===== src/rtl/bumpy_pkg.sv =====
// bumpy_pkg: constants shared by the Bumpy motion engine and step_controller.
//   - tile codes, tile size (TILE_SHIFT), playfield size
//   - neighbour index of each direction inside `area`
//   - game state enum and a helper that classifies solid tiles
package bumpy_pkg;

  localparam int TILE_SHIFT = 6;
  localparam int TILE_PX    = 1 << TILE_SHIFT;

  localparam int SCREEN_W = 640;
  localparam int SCREEN_H = 448;

  localparam logic [2:0] T_FREE  = 3'd0;
  localparam logic [2:0] T_REGU  = 3'd1;
  localparam logic [2:0] T_GATE  = 3'd2;
  localparam logic [2:0] T_DEATH = 3'd3;
  localparam logic [2:0] T_WALL  = 3'd4;
  localparam logic [2:0] T_SPIKE = 3'd5;

  localparam int A_LEFT  = 0;
  localparam int A_UP    = 1;
  localparam int A_RIGHT = 2;
  localparam int A_DOWN  = 3;

  typedef enum logic [1:0] {
    IDLE = 2'd0,
    PLAY = 2'd1,
    DEAD = 2'd2,
    WIN  = 2'd3
  } bumpy_state_t;

  function automatic logic is_solid(input logic [2:0] t);
    return (t == T_REGU) || (t == T_GATE) || (t == T_WALL);
  endfunction

endpackage


===== src/rtl/bumpy_move_if.sv =====
// bumpy_move_if: frame/keys/tile inputs and position/status outputs of the
// motion engine.
//   master : level logic side (drives frame tick, keys, neighbour tiles)
//   slave  : bumpy_move side (drives position, vy and status flags)
interface bumpy_move_if;

  logic              startOfFrame;
  logic              lvl_start;
  logic              left_key;
  logic              right_key;
  logic [3:0][2:0]   area;

  logic [10:0]       bumpy_x;
  logic [10:0]       bumpy_y;
  logic signed [5:0] vy;
  logic              playing;
  logic              dead;
  logic              level_done;

  modport master (
    output startOfFrame, lvl_start, left_key, right_key, area,
    input  bumpy_x, bumpy_y, vy, playing, dead, level_done
  );

  modport slave (
    input  startOfFrame, lvl_start, left_key, right_key, area,
    output bumpy_x, bumpy_y, vy, playing, dead, level_done
  );

endinterface


===== src/rtl/bumpy_collide.sv =====
// bumpy_collide: combinational one-frame physics step.
//   x_i, y_i, vy_i       : current ball centre and vertical speed
//   left_key_i/right_key_i: held keys
//   area_i               : neighbour tiles (left, up, right, down)
//   x_o, y_o, vy_o       : position and speed for the next frame
//   hit_gate_o           : landed on a gate tile
//   hit_hazard_o         : landed on spike/death or fell below the playfield
module bumpy_collide
  import bumpy_pkg::*;
#(
  parameter int R        = 16,
  parameter int GRAVITY  = 1,
  parameter int BOUNCE_V = 14,
  parameter int VMAX     = 15,
  parameter int HSPEED   = 3,
  parameter int SCR_W    = SCREEN_W,
  parameter int SCR_H    = SCREEN_H
) (
  input  logic [10:0]       x_i,
  input  logic [10:0]       y_i,
  input  logic signed [5:0] vy_i,
  input  logic              left_key_i,
  input  logic              right_key_i,
  input  logic [3:0][2:0]   area_i,
  output logic [10:0]       x_o,
  output logic [10:0]       y_o,
  output logic signed [5:0] vy_o,
  output logic              hit_gate_o,
  output logic              hit_hazard_o
);

  localparam logic signed [11:0] R_S      = 12'(R);
  localparam logic signed [11:0] G_S      = 12'(GRAVITY);
  localparam logic signed [11:0] VMAX_S   = 12'(VMAX);
  localparam logic signed [11:0] HS_S     = 12'(HSPEED);
  localparam logic signed [11:0] BOUNCE_S = 12'(-BOUNCE_V);
  localparam logic signed [11:0] XMAX_S   = 12'(SCR_W - 1 - R);
  localparam logic signed [11:0] H_S      = 12'(SCR_H);
  localparam logic signed [11:0] TILE_S   = 12'(TILE_PX);

  logic signed [11:0] xs, ys, vys;
  logic signed [11:0] x_lo, x_hi, y_lo, y_hi;
  logic signed [11:0] vsum, vn;
  logic signed [11:0] xn, yn, vyn;
  logic               gate, hazard;

  // Positions are non-negative, so the zero-extended 12-bit view is safe.
  assign xs  = {1'b0, x_i};
  assign ys  = {1'b0, y_i};
  assign vys = {{6{vy_i[5]}}, vy_i};

  assign x_lo = (xs >>> TILE_SHIFT) <<< TILE_SHIFT;
  assign x_hi = x_lo + TILE_S;
  assign y_lo = (ys >>> TILE_SHIFT) <<< TILE_SHIFT;
  assign y_hi = y_lo + TILE_S;

  assign vsum = vys + G_S;
  assign vn   = (vsum > VMAX_S) ? VMAX_S : vsum;

  always_comb begin
    xn = xs;
    if (right_key_i && !left_key_i) begin
      xn = xs + HS_S;
      if ((xs + R_S + HS_S >= x_hi) && (area_i[A_RIGHT] == T_WALL))
        xn = x_hi - R_S - 12'sd1;
      if (xn > XMAX_S)
        xn = XMAX_S;
    end else if (left_key_i && !right_key_i) begin
      xn = xs - HS_S;
      if ((xs - R_S - HS_S < x_lo) && (area_i[A_LEFT] == T_WALL))
        xn = x_lo + R_S;
      if (xn < R_S)
        xn = R_S;
    end
  end

  always_comb begin
    yn     = ys + vn;
    vyn    = vn;
    gate   = 1'b0;
    hazard = 1'b0;

    if ((vn > 12'sd0) && (ys + R_S + vn >= y_hi)) begin
      case (area_i[A_DOWN])
        T_REGU, T_WALL: begin
          yn  = y_hi - R_S;
          vyn = BOUNCE_S;
        end
        T_GATE: begin
          yn   = y_hi - R_S;
          vyn  = '0;
          gate = 1'b1;
        end
        T_SPIKE, T_DEATH: begin
          yn     = y_hi - R_S;
          vyn    = '0;
          hazard = 1'b1;
        end
        default: ;
      endcase
    end

    if ((vn < 12'sd0) && (ys - R_S + vn < y_lo) && is_solid(area_i[A_UP])) begin
      yn  = y_lo + R_S;
      vyn = '0;
    end

    if (ys - R_S + vn < 12'sd0) begin
      yn  = R_S;
      vyn = '0;
    end

    // Dropping out of the bottom of the playfield is fatal as well.
    if (yn - R_S >= H_S)
      hazard = 1'b1;
  end

  assign x_o          = 11'(xn);
  assign y_o          = 11'(yn);
  assign vy_o         = 6'(vyn);
  assign hit_gate_o   = gate;
  assign hit_hazard_o = hazard;

endmodule


===== src/rtl/bumpy_move.sv =====
// bumpy_move: per-frame motion engine for the Bumpy ball.
//   clk, resetN : clock, asynchronous active-low reset
//   bus (slave) : frame tick, level start, keys, neighbour tiles in;
//                 ball centre, vy, playing/dead/level_done out
// Physics runs once per startOfFrame while in PLAY; lvl_start respawns from
// any state and takes priority over the frame tick.
module bumpy_move
  import bumpy_pkg::*;
#(
  parameter int SPAWN_X  = 96,
  parameter int SPAWN_Y  = 96,
  parameter int R        = 16,
  parameter int GRAVITY  = 1,
  parameter int BOUNCE_V = 14,
  parameter int VMAX     = 15,
  parameter int HSPEED   = 3,
  parameter int SCR_W    = SCREEN_W,
  parameter int SCR_H    = SCREEN_H
) (
  input  logic         clk,
  input  logic         resetN,
  bumpy_move_if.slave  bus
);

  bumpy_state_t      state_q;
  logic [10:0]       x_q, y_q;
  logic signed [5:0] vy_q;
  logic              playing_q, dead_q, level_done_q;

  logic [10:0]       x_d, y_d;
  logic signed [5:0] vy_d;
  logic              hit_gate, hit_hazard;

  bumpy_collide #(
    .R        (R),
    .GRAVITY  (GRAVITY),
    .BOUNCE_V (BOUNCE_V),
    .VMAX     (VMAX),
    .HSPEED   (HSPEED),
    .SCR_W    (SCR_W),
    .SCR_H    (SCR_H)
  ) u_collide (
    .x_i          (x_q),
    .y_i          (y_q),
    .vy_i         (vy_q),
    .left_key_i   (bus.left_key),
    .right_key_i  (bus.right_key),
    .area_i       (bus.area),
    .x_o          (x_d),
    .y_o          (y_d),
    .vy_o         (vy_d),
    .hit_gate_o   (hit_gate),
    .hit_hazard_o (hit_hazard)
  );

  always_ff @(posedge clk or negedge resetN) begin
    if (!resetN) begin
      state_q      <= IDLE;
      x_q          <= 11'(SPAWN_X);
      y_q          <= 11'(SPAWN_Y);
      vy_q         <= '0;
      playing_q    <= 1'b0;
      dead_q       <= 1'b0;
      level_done_q <= 1'b0;
    end else begin
      level_done_q <= 1'b0;
      if (bus.lvl_start) begin
        state_q   <= PLAY;
        x_q       <= 11'(SPAWN_X);
        y_q       <= 11'(SPAWN_Y);
        vy_q      <= '0;
        playing_q <= 1'b1;
        dead_q    <= 1'b0;
      end else if ((state_q == PLAY) && bus.startOfFrame) begin
        x_q  <= x_d;
        y_q  <= y_d;
        vy_q <= vy_d;
        if (hit_hazard) begin
          state_q   <= DEAD;
          playing_q <= 1'b0;
          dead_q    <= 1'b1;
        end else if (hit_gate) begin
          state_q      <= WIN;
          playing_q    <= 1'b0;
          level_done_q <= 1'b1;
        end
      end
    end
  end

  assign bus.bumpy_x    = x_q;
  assign bus.bumpy_y    = y_q;
  assign bus.vy         = vy_q;
  assign bus.playing    = playing_q;
  assign bus.dead       = dead_q;
  assign bus.level_done = level_done_q;

endmodule

===== src/flat_wrapper.sv =====
// flat-port wrapper written by rule: the top's interface ports become plain ports
module bumpy_move_flat import bumpy_pkg::*;
#(
  parameter int SPAWN_X  = 96,
  parameter int SPAWN_Y  = 96,
  parameter int R        = 16,
  parameter int GRAVITY  = 1,
  parameter int BOUNCE_V = 14,
  parameter int VMAX     = 15,
  parameter int HSPEED   = 3,
  parameter int SCR_W    = SCREEN_W,
  parameter int SCR_H    = SCREEN_H
)
  (clk, resetN, bus_startOfFrame, bus_lvl_start, bus_left_key, bus_right_key, bus_area, bus_bumpy_x, bus_bumpy_y, bus_vy, bus_playing, bus_dead, bus_level_done);
  bumpy_move_if bus_i ();
  input  logic clk;
  input  logic resetN;
  input wire logic [$bits(bus_i.startOfFrame)-1:0] bus_startOfFrame;
  input wire logic [$bits(bus_i.lvl_start)-1:0] bus_lvl_start;
  input wire logic [$bits(bus_i.left_key)-1:0] bus_left_key;
  input wire logic [$bits(bus_i.right_key)-1:0] bus_right_key;
  input wire logic [$bits(bus_i.area)-1:0] bus_area;
  output wire logic [$bits(bus_i.bumpy_x)-1:0] bus_bumpy_x;
  output wire logic [$bits(bus_i.bumpy_y)-1:0] bus_bumpy_y;
  output wire logic [$bits(bus_i.vy)-1:0] bus_vy;
  output wire logic [$bits(bus_i.playing)-1:0] bus_playing;
  output wire logic [$bits(bus_i.dead)-1:0] bus_dead;
  output wire logic [$bits(bus_i.level_done)-1:0] bus_level_done;
  assign bus_i.startOfFrame = bus_startOfFrame;
  assign bus_i.lvl_start = bus_lvl_start;
  assign bus_i.left_key = bus_left_key;
  assign bus_i.right_key = bus_right_key;
  assign bus_i.area = bus_area;
  assign bus_bumpy_x = bus_i.bumpy_x;
  assign bus_bumpy_y = bus_i.bumpy_y;
  assign bus_vy = bus_i.vy;
  assign bus_playing = bus_i.playing;
  assign bus_dead = bus_i.dead;
  assign bus_level_done = bus_i.level_done;
  bumpy_move #(.SPAWN_X(SPAWN_X), .SPAWN_Y(SPAWN_Y), .R(R), .GRAVITY(GRAVITY), .BOUNCE_V(BOUNCE_V), .VMAX(VMAX), .HSPEED(HSPEED), .SCR_W(SCR_W), .SCR_H(SCR_H)) u_core (.clk(clk), .resetN(resetN), .bus(bus_i));
endmodule

===== config.mk =====
export PLATFORM = asap7
export DESIGN_NAME = bumpy_move_flat
export DESIGN_NICKNAME = d
export VERILOG_FILES = /design/src/rtl/bumpy_pkg.sv /design/src/rtl/bumpy_move_if.sv /design/src/rtl/bumpy_collide.sv /design/src/rtl/bumpy_move.sv /design/src/flat_wrapper.sv
export SDC_FILE = /design/constraint.sdc
export NUM_CORES = 1
export LEC_CHECK = 0
export ABC_AREA = 1
export BUFFER_PORTS_ARGS = -buffer_cell BUFx2_ASAP7_75t_R
export CAP_MARGIN = 20
export CORE_MARGIN = 1
export CORE_UTILIZATION = 25
export CORNER = BC
export DETAILED_ROUTE_END_ITERATION = 8
export PLACE_DENSITY = 0.48
export REMOVE_ABC_BUFFERS = 1
export SYNTH_ARGS = -nofsm -noshare
export SYNTH_HDL_FRONTEND = slang
export SYNTH_SLANG_ARGS = --single-unit

===== constraint.sdc =====
# times in ps, capacitances in fF
create_clock -name clk -period 1005 [get_ports clk]
set_input_delay 50.25 -clock clk [delete_from_list [all_inputs] [get_ports clk]]
set_output_delay 50.25 -clock clk [all_outputs]
set_load 1 [all_outputs]

==> results of run 1 <==
-- routing by layer --
layer,GRT usage [%],vias to the layer above,part of all wire [%]
M1,-,1944,-
M2,14.1,2712,44
M3,11.0,193,48
M4,1.27,23,6.5
M5,0.868,0,1.3
M6,0,0,0
M7,0,-,0
-- metrics by stage --
| stage | total power [mW] | hold WS [ps] |
|---|---|---|
| floorplan | 0.430 | 24.5 |
| global placement | 0.487 | 38.7 |
| detailed placement | 0.485 | 37.9 |
| CTS | 0.522 | 27.7 |
| global route | 0.544 | 27.0 |
| finish | 0.518 | 26.9 |
-- sequential cells by signal (all words and copies together) (netlist names) --
register,count
u_core.bus.bumpy_y,11
u_core.bus.dead,1
u_core.bus.bumpy_x,11
u_core.state_q,2
u_core.bus.level_done,1
u_core.bus.playing,1
u_core.bus.vy,6
-- cells by family after synthesis --
group / Yosys count
buf+inv: 118
compound gates: 168
flops: 33
simple gates: 204
fa+ha+maj: 5
xor+xnor: 35
other cells: 1
-- power by group --
group / switching, mW / internal (mW)
clock: 0.0182 / 0.0181
combinational: 0.247 / 0.159
sequential: 0.0213 / 0.0541
-- final timing paths --
path	end	cells after the start	slack, ps	startpoint
worst max-delay path	u_core.state_q[0]$_DFFE_PN0P_	24	389	u_core.bus.vy[0]$_DFFE_PN0P_
worst min-delay path	u_core.bus.bumpy_x[3]$_DFFE_PN0P_	1	27	resetN
worst max register to register	u_core.state_q[0]$_DFFE_PN0P_	24	389	u_core.bus.vy[0]$_DFFE_PN0P_
worst min register to register	u_core.state_q[1]$_DFFE_PN0P_	1	39	u_core.state_q[1]$_DFFE_PN0P_
max in group asynchronous	u_core.bus.bumpy_x[6]$_DFFE_PN1P_	1	922	resetN
min in group clk	u_core.bus.bumpy_y[5]$_DFFE_PN1P_	2	28	bus_lvl_start
-- placed cells by master (no fill, tap or decap), types with 13 or more instances in the layout --
cell type / count
AND2x2: 28
AO32x1: 13
DFFASRHQNx1: 33
AND3x1: 24
AO22x1: 13
XOR2x2: 31
BUFx2: 49
INVx1: 102
NOR2x1: 62
AO21x1: 28
NAND2x1: 59
TIEHIx1: 33
OAI21x1: 48
AOI21x1: 48
-- synthesized netlist by cell type --
master / number
XOR2x2: 31
AND5x1: 1
NOR3x1: 10
AND2x4: 1
AND3x1: 24
OAI22x1: 1
AND4x1: 2
AO21x2: 1
BUFx3: 1
BUFx2: 13
TIEHIx1: 1
AO21x1: 28
AO32x1: 13
AOI22x1: 3
OAI21x1: 48
OA211x2: 1
MAJx2: 1
NOR2x2: 7
NOR2x1: 62
NAND3x1: 6
OR4x1: 2
NAND2x2: 1
AND2x2: 28
OR3x1: 1
AO22x1: 13
AOI21x1: 48
XNOR2x2: 4
OA21x2: 11
NAND2x1: 59
FAx1: 4
INVx1: 102
INVx2: 2
AO221x1: 1
DFFASRHQNx1: 33
-- layout make-up --
cell class,instances,area share (%)
multi-input combinational,412,63.2
sequential,33,17.5
inverter,104,6.41
timing repair buffer,48,4.90
tap,116,4.74
tie,33,2.02
clock buffer,7,1.06
clock inverter,1,0.102
==> out/qor.csv, run 1 <==
stage,metric,value,unit
critical_path,crit_buf_inv,3,
drt,first_pass_iters,4,
pwr,power_density,7250,nW/um^2
finish,n_antenna_cell,0,
clock_tree,tritoncts,built,
finish,nFillCells,1231,
sta,min_period,616,ps
clock_tree,clockBufferDepth,2,
sta,finClkSkew,2.90,ps
sta,slew_violations,0,
clock_tree,cts_setup_buffers,0,
finish,final_util,28.7,%
global_routing,grtUsageTotal,5.60,%
finish,drive_above_1_share,22.6,%
synth,yosys.cell_types.count,34,
drt,routedWlPerCell,1.97,um
sta,rsz0062_at_grt,false,
clock_tree,htree_levels,2,
critical_path,cp_common_cell,NAND2x1,
finish,ff_latch_area,12.5,um^2
critical_path,crit_slowest_cell,FAx1,
clock_tree,numCtsBuffers,5,
min_path,hold_class,in -> async,
drt,ant_nets,0,
floorplan,start_util,25.5,%
synth,synth_compound_area_share,29.9,%
drt,m4_length,96,um
critical_path,crit_family,simple AND/OR/NAND/NOR gates,
finish,multiInputGateArea,45.1,um^2
clock_tree,root_buffer,BUFx4,
floorplan,placement_rows,58,
synth,synth_seq_area_share,19.8,%
sta,fmax,1.62,GHz
sta,final_hold_viol_count,0,
critical_path,critPathCaptureType,flop,
global_routing,grt_max_degree,34,
drt,drc_errors,0,
job,cap_violations,0,
critical_path,max_stage_delay,113,ps
drt,via_per_inst,6.46,
place,placed_area,70.5,um^2
synth,syn_inst,564,
drt,dr_wl_m3,709,um
drt,m2Wirelength,657,um
sta,setup_slack,389,ps
place,post-place-ws,388,ps
clock_tree,clock_sinks,33,
synth,synth_seq_cells,33,
finish,final_area,71.4,um^2
synth,yosys.area_share.xor_xnor,8.87,%
pwr,p_leak,43.1,nW
synth,synth_top_area_cell,DFFASRHQNx1,
finish,synthToLayoutAreaGrowth,12.8,%
synth,synth_fa_ha_area_share,1.50,%
global_routing,grt_overflow,0,
place,hpwl,1230,um
sta,relSlewSlack,51.6,%
floorplan,core-area,249,um^2
global_routing,grt_pass1_wl,2310,um
synth,synth_top_area_share,19.8,%
sta,fin_crit_sh,61.3,%
critical_path,path_cells,"NOR2x2, NAND2x1, OAI21x1, NOR2x1, INVx1, FAx1, INVx1, AND2x2, NAND2x1, NAND2x1, NAND2x1, NAND2x1, NOR2x1, OAI21x1, NAND3x1, NOR2x2, AOI21x1, NAND2x1, NAND2x1, INVx1, NOR2x1, NAND2x1, OAI21x1, AOI21x1",
pwr,peakVddDrop,1.50,mV
critical_path,critPathLaunchType,flop,
place,portBuffers,48,
clock_tree,path_clk_slew,17,ps
clock_tree,hold_buffers,0,
drt,drtIter0Drc,81,
floorplan,dieArea,321,um^2
critical_path,crit_fanout,16,
synth,yosysWarnings,1,
finish,final_nets,659,
floorplan,die_h,17.9,um
synth,synth_comb_area_leader,simple AND/OR/NAND/NOR gates,
drt,drt_wl_total,1480,um
synth,syn_avg_cell_area,0.112,um^2
status,status,"finished, final reports clean",
floorplan,die_w,17.9,um
critical_path,crit_arrival,645,ps
clock_tree,postCtsResizedCells,0,
sta,worst_slew_pin_slew,155,ps
floorplan,ios,49,
place,post-place-cells,746,
sta,setup_viol,0,
critical_path,crit_type,reg -> reg,
synth,netlist_top_cells_area,"DFFASRHQNx1 (20%), AOI21x1 (8.8%), OAI21x1 (8.8%)",
drt,vias,4872,
finish,fin_cells,754,
clock_tree,insertion_delay,42,ps
sta,fin_setup_tns,0,ps
critical_path,crit_required,1033,ps
synth,synth_area,63.3,um^2
place,gp_congestion,0.572,
global_routing,grt_pass1_vias,4383,
synth,synth-simple-area-share,31.0,%
(Power assumes the default switching activity.)
==> inputs of run 2 (changes only) <==
--- a/config.mk
+++ b/config.mk
@@ -5,14 +5,14 @@
 export SDC_FILE = /design/constraint.sdc
 export NUM_CORES = 1
 export LEC_CHECK = 0
-export ABC_AREA = 1
+export ABC_AREA = 0
 export BUFFER_PORTS_ARGS = -buffer_cell BUFx2_ASAP7_75t_R
 export CAP_MARGIN = 20
 export CORE_MARGIN = 1
 export CORE_UTILIZATION = 25
 export CORNER = BC
 export DETAILED_ROUTE_END_ITERATION = 8
-export PLACE_DENSITY = 0.48
+export PLACE_DENSITY = 0.49
 export REMOVE_ABC_BUFFERS = 1
 export SYNTH_ARGS = -nofsm -noshare
 export SYNTH_HDL_FRONTEND = slang
==> constraint.sdc (replaced) <==
# times in ps, capacitances in fF
create_clock -name clk -period 550 [get_ports clk]
set_input_delay 27.5 -clock clk [delete_from_list [all_inputs] [get_ports clk]]
set_output_delay 27.5 -clock clk [all_outputs]
set_load 1 [all_outputs]
==> out/qor.csv, run 2 <==
stage,metric,value,unit,change
finish,n_antenna_cell,0,,unchanged
sta,min_period,513,ps,was 616 ps
critical_path,crit_type,reg -> reg,,unchanged
drt,drtIter0Drc,109,,was 81
synth,synth-simple-area-share,29.0,%,was 31.0%
finish,final_nets,553,,was 659
synth,synth_common_cells,"INVx1 (56), DFFASRHQNx1 (33), AO21x1 (32)",,"was INVx1 (102), NOR2x1 (62), NAND2x1 (59)"
synth,synth_seq_cells,33,,unchanged
pwr,comb_power_share,54.8,%,was 78.4%
pwr,sw_frac_of_total,45.7,%,was 55.3%
sta,fin_setup_tns,0,ps,unchanged
sta,worst_slew_pin_slew,125,ps,was 155 ps
synth,syn_avg_cell_area,0.121,um^2,was 0.112 um^2
clock_tree,clockBufferDepth,2,,unchanged
clock_tree,clock_sinks,33,,unchanged
global_routing,grt_max_degree,34,,unchanged
place,portBuffers,48,,unchanged
pwr,peakVddDrop,1.84,mV,was 1.50 mV
drt,ant_nets,0,,unchanged
clock_tree,hold_buffers,1,,was 0
job,cap_violations,0,,unchanged
pwr,power_density,5550,nW/um^2,was 7250 nW/um^2
synth,synth_fa_ha_area_share,1.46,%,was 1.50%
critical_path,crit_fanout,10,,was 16
critical_path,max_stage_delay,71,ps,was 113 ps
synth,synth_comb_area_leader,compound AO/OA/AOI/OAI gates,,was simple AND/OR/NAND/NOR gates
floorplan,dieArea,288,um^2,was 321 um^2
synth,synth_area,56.0,um^2,was 63.3 um^2
finish,fin_cells,642,,was 754
finish,final_util,28.5,%,was 28.7%
drt,first_pass_iters,3,,was 4
sta,setup_slack,36.9,ps,was 389 ps
synth,synth_top_area_share,22.4,%,was 19.8%
place,post-place-cells,633,,was 746
synth,yosys.cell_types.count,46,,was 34
clock_tree,path_clk_slew,18,ps,was 17 ps
drt,routedWlPerCell,2.20,um,was 1.97 um
synth,yosys.area_share.xor_xnor,7.24,%,was 8.87%
pwr,power.switching,0.160,mW,was 0.286 mW
clock_tree,root_buffer,BUFx4,,unchanged
sta,fin_crit_sh,93.3,%,was 61.3%
finish,mostFrequentLayoutCell,INVx1,,unchanged
sta,slew_violations,0,,unchanged
drt,m2Wirelength,561,um,was 657 um
sta,finClkSkew,3.09,ps,was 2.90 ps
place,post-place-ws,41.4,ps,was 388 ps
clock_tree,cts_setup_buffers,0,,unchanged
sta,final_hold_viol_count,0,,unchanged
finish,final_area,63.1,um^2,was 71.4 um^2
synth,synthFlopType,DFFASRHQNx1,,unchanged
pwr,p_clk_share,18.0,%,was 7.0%
finish,drive_above_1_share,32.9,%,was 22.6%
pwr,p_int,0.190,mW,was 0.232 mW
pwr,finalPower,0.350,mW,was 0.518 mW
critical_path,critPathCaptureType,flop,,unchanged
global_routing,grt_pass1_vias,4272,,was 4383
drt,drt_wl_total,1410,um,was 1480 um
synth,netlist_top_cells_area,"DFFASRHQNx1 (22%), XNOR2x2 (5.4%), AO21x1 (5.0%)",,"was DFFASRHQNx1 (20%), AOI21x1 (8.8%), OAI21x1 (8.8%)"
sta,relSlewSlack,60.9,%,was 51.6%
global_routing,grt_pass1_wl,2220,um,was 2310 um
synth,yosysWarnings,1,,unchanged
drt,vias,4750,,was 4872
drt,dr_wl_m3,698,um,was 709 um
pwr,p_leak,38.3,nW,was 43.1 nW
finish,final_cell_mix,"INVx1 (56), BUFx2 (49), DFFASRHQNx1 (33), TIEHIx1 (33), AO21x1 (32)",,"was INVx1 (102), NOR2x1 (62), NAND2x1 (59)"
floorplan,core-area,221,um^2,was 249 um^2
clock_tree,numCtsBuffers,5,,unchanged
clock_tree,htree_levels,2,,unchanged
clock_tree,tritoncts,built,,unchanged
pwr,seqPwrFrac,27.2,%,was 14.6%
critical_path,crit_arrival,542,ps,was 645 ps
global_routing,grt_overflow,0,,unchanged
floorplan,ios,49,,unchanged
global_routing,grtUsageTotal,5.94,%,was 5.60%
clock_tree,postCtsResizedCells,0,,unchanged
critical_path,crit_slowest_cell,DFFASRHQNx1,,was FAx1
place,hpwl,1100,um,was 1230 um
floorplan,start_util,25.3,%,was 25.5%
floorplan,die_w,17.0,um,was 17.9 um
synth,synth_compound_area_share,30.7,%,was 29.9%
sta,rsz0062_at_grt,false,,unchanged
sta,setup_viol,0,,unchanged
finish,synthToLayoutAreaGrowth,12.7,%,was 12.8%
place,gp_congestion,0.560,,was 0.572
floorplan,die_h,17.0,um,was 17.9 um
floorplan,placement_rows,55,,was 58
drt,m4_length,133,um,was 96 um
synth,async_flop_share,100,%,unchanged
synth,synth_top_area_cell,DFFASRHQNx1,,unchanged
critical_path,crit_required,579,ps,was 1033 ps
drt,drc_errors,0,,unchanged
sta,fmax,1.95,GHz,was 1.62 GHz
synth,syn_inst,463,,was 564
synth,synth_seq_area_share,22.4,%,was 19.8%
place,placed_area,62.2,um^2,was 70.5 um^2
finish,nFillCells,1063,,was 1231
min_path,hold_class,in -> async,,unchanged
critical_path,critPathLaunchType,flop,,unchanged
drt,via_per_inst,7.40,,was 6.46
status,status,"finished, final reports clean",,unchanged
clock_tree,insertion_delay,43,ps,was 42 ps
synth,synth_most_common_cell,INVx1,,unchanged
sta,holdWs,1.84,ps,was 26.9 ps
critical_path,path_cells,"OR4x1, XNOR2x1, AND2x2, INVx1, FAx1, OR3x1, AO21x1, OR3x1, AO32x1, OA211x2, OR3x2, OA211x2, XNOR2x1, OR3x1, OA211x2, AO21x2, AOI21x1",,"was NOR2x2, NAND2x1, OAI21x1, NOR2x1, INVx1, FAx1, INVx1, AND2x2, NAND2x1, NAND2x1, NAND2x1, NAND2x1, NOR2x1, OAI21x1, NAND3x1, NOR2x2, AOI21x1, NAND2x1, NAND2x1, INVx1, NOR2x1, NAND2x1, OAI21x1, AOI21x1"
-- run 2: changes by cell type in the layout (fill, tap and decap cells not counted), sizes merged, moves of 13 or more --
| cell | before | now |
|---|---|---|
| AND4 | 2 | 19 |
| AOI21 | 48 | 14 |
| XOR2 | 31 | 3 |
| INV | 105 | 63 |
| OAI21 | 48 | 12 |
| OR3 | 1 | 28 |
| NAND2 | 60 | 30 |
| XNOR2 | 4 | 22 |
| NOR2 | 69 | 10 |
| OA21 | 11 | 24 |
-- run 2: power groups by stage --
| stage | Combinational [mW] | Sequential, mW | Clock (mW) |
|---|---|---|---|
| 2_1_floorplan | 0.154 | 0.0965 | 0 |
| 3_3_place_gp | 0.191 | 0.0970 | 0 |
| 3_5_place_dp | 0.192 | 0.0969 | 0 |
| 4_1_cts | 0.193 | 0.0952 | 0.0645 |
| 5_1_grt | 0.202 | 0.0963 | 0.0668 |
| 6_report | 0.192 | 0.0953 | 0.0629 |
-- run 2: worst paths after layout --
path | startpoint | end | slack [ps] | cells after the start
setup / recovery | u_core.bus.vy[1]$_DFFE_PN0P_ | u_core.state_q[1]$_DFFE_PN0P_ | 37 | 17
hold / removal | resetN | u_core.bus.bumpy_x[1]$_DFFE_PN0P_ | 2 | 1
setup reg to reg | u_core.bus.vy[1]$_DFFE_PN0P_ | u_core.state_q[1]$_DFFE_PN0P_ | 37 | 17
hold reg to reg | u_core.bus.dead$_DFFE_PN0P_ | u_core.bus.dead$_DFFE_PN0P_ | 42 | 1
max in group asynchronous | resetN | u_core.bus.bumpy_y[5]$_DFFE_PN1P_ | 492 | 1
min in group clk | bus_lvl_start | u_core.state_q[1]$_DFFE_PN0P_ | 13 | 3
-- run 2: cell type report --
type | count | area (um^2) | area share (%)
well taps | 110 | 3.21 | 5.08
tie cells | 33 | 1.44 | 2.29
inverters | 60 | 2.68 | 4.25
clock buffers | 5 | 0.510 | 0.809
flip-flops and latches | 33 | 12.5 | 19.8
multi-input cells | 342 | 38.3 | 60.7
repair buffers | 56 | 4.18 | 6.63
clock inverters | 3 | 0.262 | 0.416
-- run 2: per-layer routing --
| layer | track usage (%) | share of wire, % |
|---|---|---|
| M2 | 14.2 | 40 |
| M7 | 0 | 0 |
| M3 | 12.1 | 49 |
| M5 | 0.755 | 1.3 |
| M6 | 0 | 0 |
| M4 | 1.73 | 9.4 |
-- run 2: worst max-delay path: cells and delay by family, from the launching register on --
kind                     cells  cell delay, ps
AND/OR/NAND/NOR              6             173
AO/OA/AOI/OAI                7             157
flip-flops                   1              71
XOR/XNOR                     2              45
adder cells (fa/ha/maj)      1              39
buffers and inverters        1              11
-- run 2: cells by family after synthesis --
kind of cell             Yosys count
AND/OR/NAND/NOR                  169
AO/OA/AOI/OAI                    144
buffers and inverters             87
flip-flops                        33
XOR/XNOR                          25
adder cells (fa/ha/maj)            4
other                              1
==> inputs of run 3 (changes only) <==
--- a/config.mk
+++ b/config.mk
@@ -6,7 +6,7 @@
 export NUM_CORES = 1
 export LEC_CHECK = 0
 export ABC_AREA = 0
-export BUFFER_PORTS_ARGS = -buffer_cell BUFx2_ASAP7_75t_R
+export BUFFER_PORTS_ARGS = -buffer_cell BUFx4_ASAP7_75t_R
 export CAP_MARGIN = 20
 export CORE_MARGIN = 1
 export CORE_UTILIZATION = 25
@@ -14,6 +14,7 @@
 export DETAILED_ROUTE_END_ITERATION = 8
 export PLACE_DENSITY = 0.49
 export REMOVE_ABC_BUFFERS = 1
+export SLEW_MARGIN = 20
 export SYNTH_ARGS = -nofsm -noshare
 export SYNTH_HDL_FRONTEND = slang
 export SYNTH_SLANG_ARGS = --single-unit
==> out/qor.csv, run 3 (synthesized netlist as in run 2, its figures left out) <==
stage,metric,value,unit,change
status,status,"finished, final reports clean",,unchanged
sta,worst_slew_pin_slew,95.5,ps,was 125 ps
clock_tree,postCtsResizedCells,0,,unchanged
pwr,finalPower,0.358,mW,was 0.350 mW
sta,min_period,517,ps,was 513 ps
finish,final_cell_mix,"INVx1 (56), BUFx4 (53), DFFASRHQNx1 (33), TIEHIx1 (33), AO21x1 (32)",,"was INVx1 (56), BUFx2 (49), DFFASRHQNx1 (33), TIEHIx1 (33), AO21x1 (32)"
min_path,hold_class,in -> async,,unchanged
clock_tree,htree_levels,2,,unchanged
sta,fin_crit_sh,93.9,%,was 93.3%
place,placed_area,63.6,um^2,was 62.2 um^2
clock_tree,root_buffer,BUFx4,,unchanged
floorplan,start_util,25.3,%,unchanged
place,post-place-cells,633,,unchanged
pwr,peakVddDrop,1.26,mV,was 1.84 mV
pwr,p_leak,40.2,nW,was 38.3 nW
critical_path,crit_arrival,547,ps,was 542 ps
global_routing,grt_overflow,0,,unchanged
place,gp_congestion,0.552,,was 0.560
floorplan,die_h,17.0,um,unchanged
drt,first_pass_iters,3,,unchanged
floorplan,die_w,17.0,um,unchanged
drt,routedWlPerCell,2.19,um,was 2.20 um
clock_tree,clockBufferDepth,2,,unchanged
finish,mostFrequentLayoutCell,INVx1,,unchanged
drt,m4_length,111,um,was 133 um
critical_path,crit_buf_inv,1,,unchanged
global_routing,grtUsageTotal,5.86,%,was 5.94%
finish,final_util,29.2,%,was 28.5%
clock_tree,numCtsBuffers,5,,unchanged
floorplan,ios,49,,unchanged
job,cap_violations,0,,unchanged
global_routing,grt_pass1_vias,4242,,was 4272
finish,n_antenna_cell,0,,unchanged
pwr,power_density,5540,nW/um^2,was 5550 nW/um^2
finish,drive_above_1_share,33.0,%,was 32.9%
critical_path,path_cells,"OR4x1, XNOR2x1, AND2x2, INVx1, FAx1, OR3x1, AO21x1, OR3x1, AO32x1, OA211x2, OR3x2, OA211x2, XNOR2x1, OR3x1, OA211x2, AO21x2, AOI21x1",,unchanged
finish,synthToLayoutAreaGrowth,15.4,%,was 12.7%
critical_path,max_stage_delay,71,ps,about the same
place,portBuffers,48,,unchanged
clock_tree,clock_sinks,33,,unchanged
critical_path,critPathCaptureType,flop,,unchanged
sta,finClkSkew,2.79,ps,was 3.09 ps
critical_path,crit_slowest_cell,DFFASRHQNx1,,unchanged
drt,m2Wirelength,581,um,was 561 um
clock_tree,insertion_delay,43,ps,about the same
drt,dr_wl_m3,689,um,was 698 um
critical_path,crit_required,580,ps,was 579 ps
critical_path,critPathLaunchType,flop,,unchanged
drt,drtIter0Drc,132,,was 109
sta,relSlewSlack,70.1,%,was 60.9%
critical_path,crit_fanout,10,,unchanged
sta,rsz0062_at_grt,false,,unchanged
critical_path,critical_path_depth,17,,unchanged
finish,fin_cells,643,,was 642
drt,drc_errors,0,,unchanged
clock_tree,path_clk_slew,19,ps,was 18 ps
clock_tree,tritoncts,built,,unchanged
sta,final_hold_viol_count,0,,unchanged
drt,routed.top_layer,M5,,unchanged
drt,vias,4788,,was 4750
clock_tree,hold_buffers,2,,was 1
place,hpwl,1100,um,about the same
drt,via_per_inst,7.45,,was 7.40
drt,drt_wl_total,1410,um,about the same
finish,final_nets,554,,was 553
floorplan,core-area,221,um^2,unchanged
critical_path,worstRegToRegCells,17,,unchanged
finish,multiInputGateArea,38.3,um^2,unchanged
sta,fmax,1.94,GHz,was 1.95 GHz
global_routing,grt_max_degree,34,,unchanged
sta,slew_violations,0,,unchanged
sta,setup_viol,0,,unchanged
critical_path,crit_type,reg -> reg,,unchanged
drt,ant_nets,0,,unchanged
finish,nFillCells,1045,,was 1063
finish,final_area,64.6,um^2,was 63.1 um^2
critical_path,crit_family,simple AND/OR/NAND/NOR gates,,unchanged
global_routing,grt_pass1_wl,2190,um,was 2220 um
floorplan,dieArea,288,um^2,unchanged
clock_tree,cts_setup_buffers,0,,unchanged
finish,ff_latch_area,12.5,um^2,unchanged
floorplan,placement_rows,55,,unchanged
## run 3: worst reg2reg max path, delay by kind of cell, from the launching register on
family / cells / stage delay (ps)
adder cells (fa/ha/maj): 1 / 42
flip-flops: 1 / 71
XOR/XNOR: 2 / 45
AO/OA/AOI/OAI: 7 / 159
buffers and inverters: 1 / 11
AND/OR/NAND/NOR: 6 / 176
## run 3: report_power, final
part           internal, mW  switching, mW  leakage, nW
clock                0.0252         0.0377        0.576
combinational        0.0973          0.102         36.1
sequential           0.0754         0.0199         3.54
total                 0.198          0.160         40.2
## run 3: through the flow
| stage | TNS [ps] | hold WS (ps) | setup slack (ps) |
|---|---|---|---|
| finish | 0 | 5.76 | 33.4 |
| global route | 0 | 5.42 | 21.8 |
| CTS | 0 | 6.32 | 35.7 |
| detailed placement | 0 | 40.9 | 38.6 |
| global placement | 0 | 40.4 | 45.7 |
| floorplan | -15.5 | 1.71 | -8.64 |
## run 3: cell type report
| class | instances | share of cell area (%) |
|---|---|---|
| inverters | 60 | 4.16 |
| flip-flops and latches | 33 | 19.4 |
| multi-input cells | 342 | 59.3 |
| clock inverters | 3 | 0.407 |
| clock buffers | 5 | 0.790 |
| tie cells | 33 | 2.24 |
| well taps | 110 | 4.97 |
| repair buffers | 57 | 8.76 |
## run 3: final timing paths
| path | start | end | slack (ps) |
|---|---|---|---|
| max | u_core.bus.vy[1]$_DFFE_PN0P_ | u_core.state_q[1]$_DFFE_PN0P_ | 33 |
| min | resetN | u_core.bus.bumpy_x[1]$_DFFE_PN0P_ | 6 |
| max reg2reg | u_core.bus.vy[1]$_DFFE_PN0P_ | u_core.state_q[1]$_DFFE_PN0P_ | 33 |
| min reg2reg | u_core.bus.dead$_DFFE_PN0P_ | u_core.bus.dead$_DFFE_PN0P_ | 41 |
| max in group asynchronous | resetN | u_core.bus.bumpy_y[5]$_DFFE_PN1P_ | 503 |
| min in group clk | bus_lvl_start | u_core.bus.bumpy_y[10]$_DFFE_PN0P_ | 12 |
## run 3: layer usage
| layer | global-route usage, % | vias up |
|---|---|---|
| M7 | 0 | - |
| M5 | 0.840 | 0 |
| M2 | 14.4 | 2737 |
| M1 | - | 1778 |
| M3 | 11.8 | 249 |
| M6 | 0 | 0 |
| M4 | 1.37 | 24 |
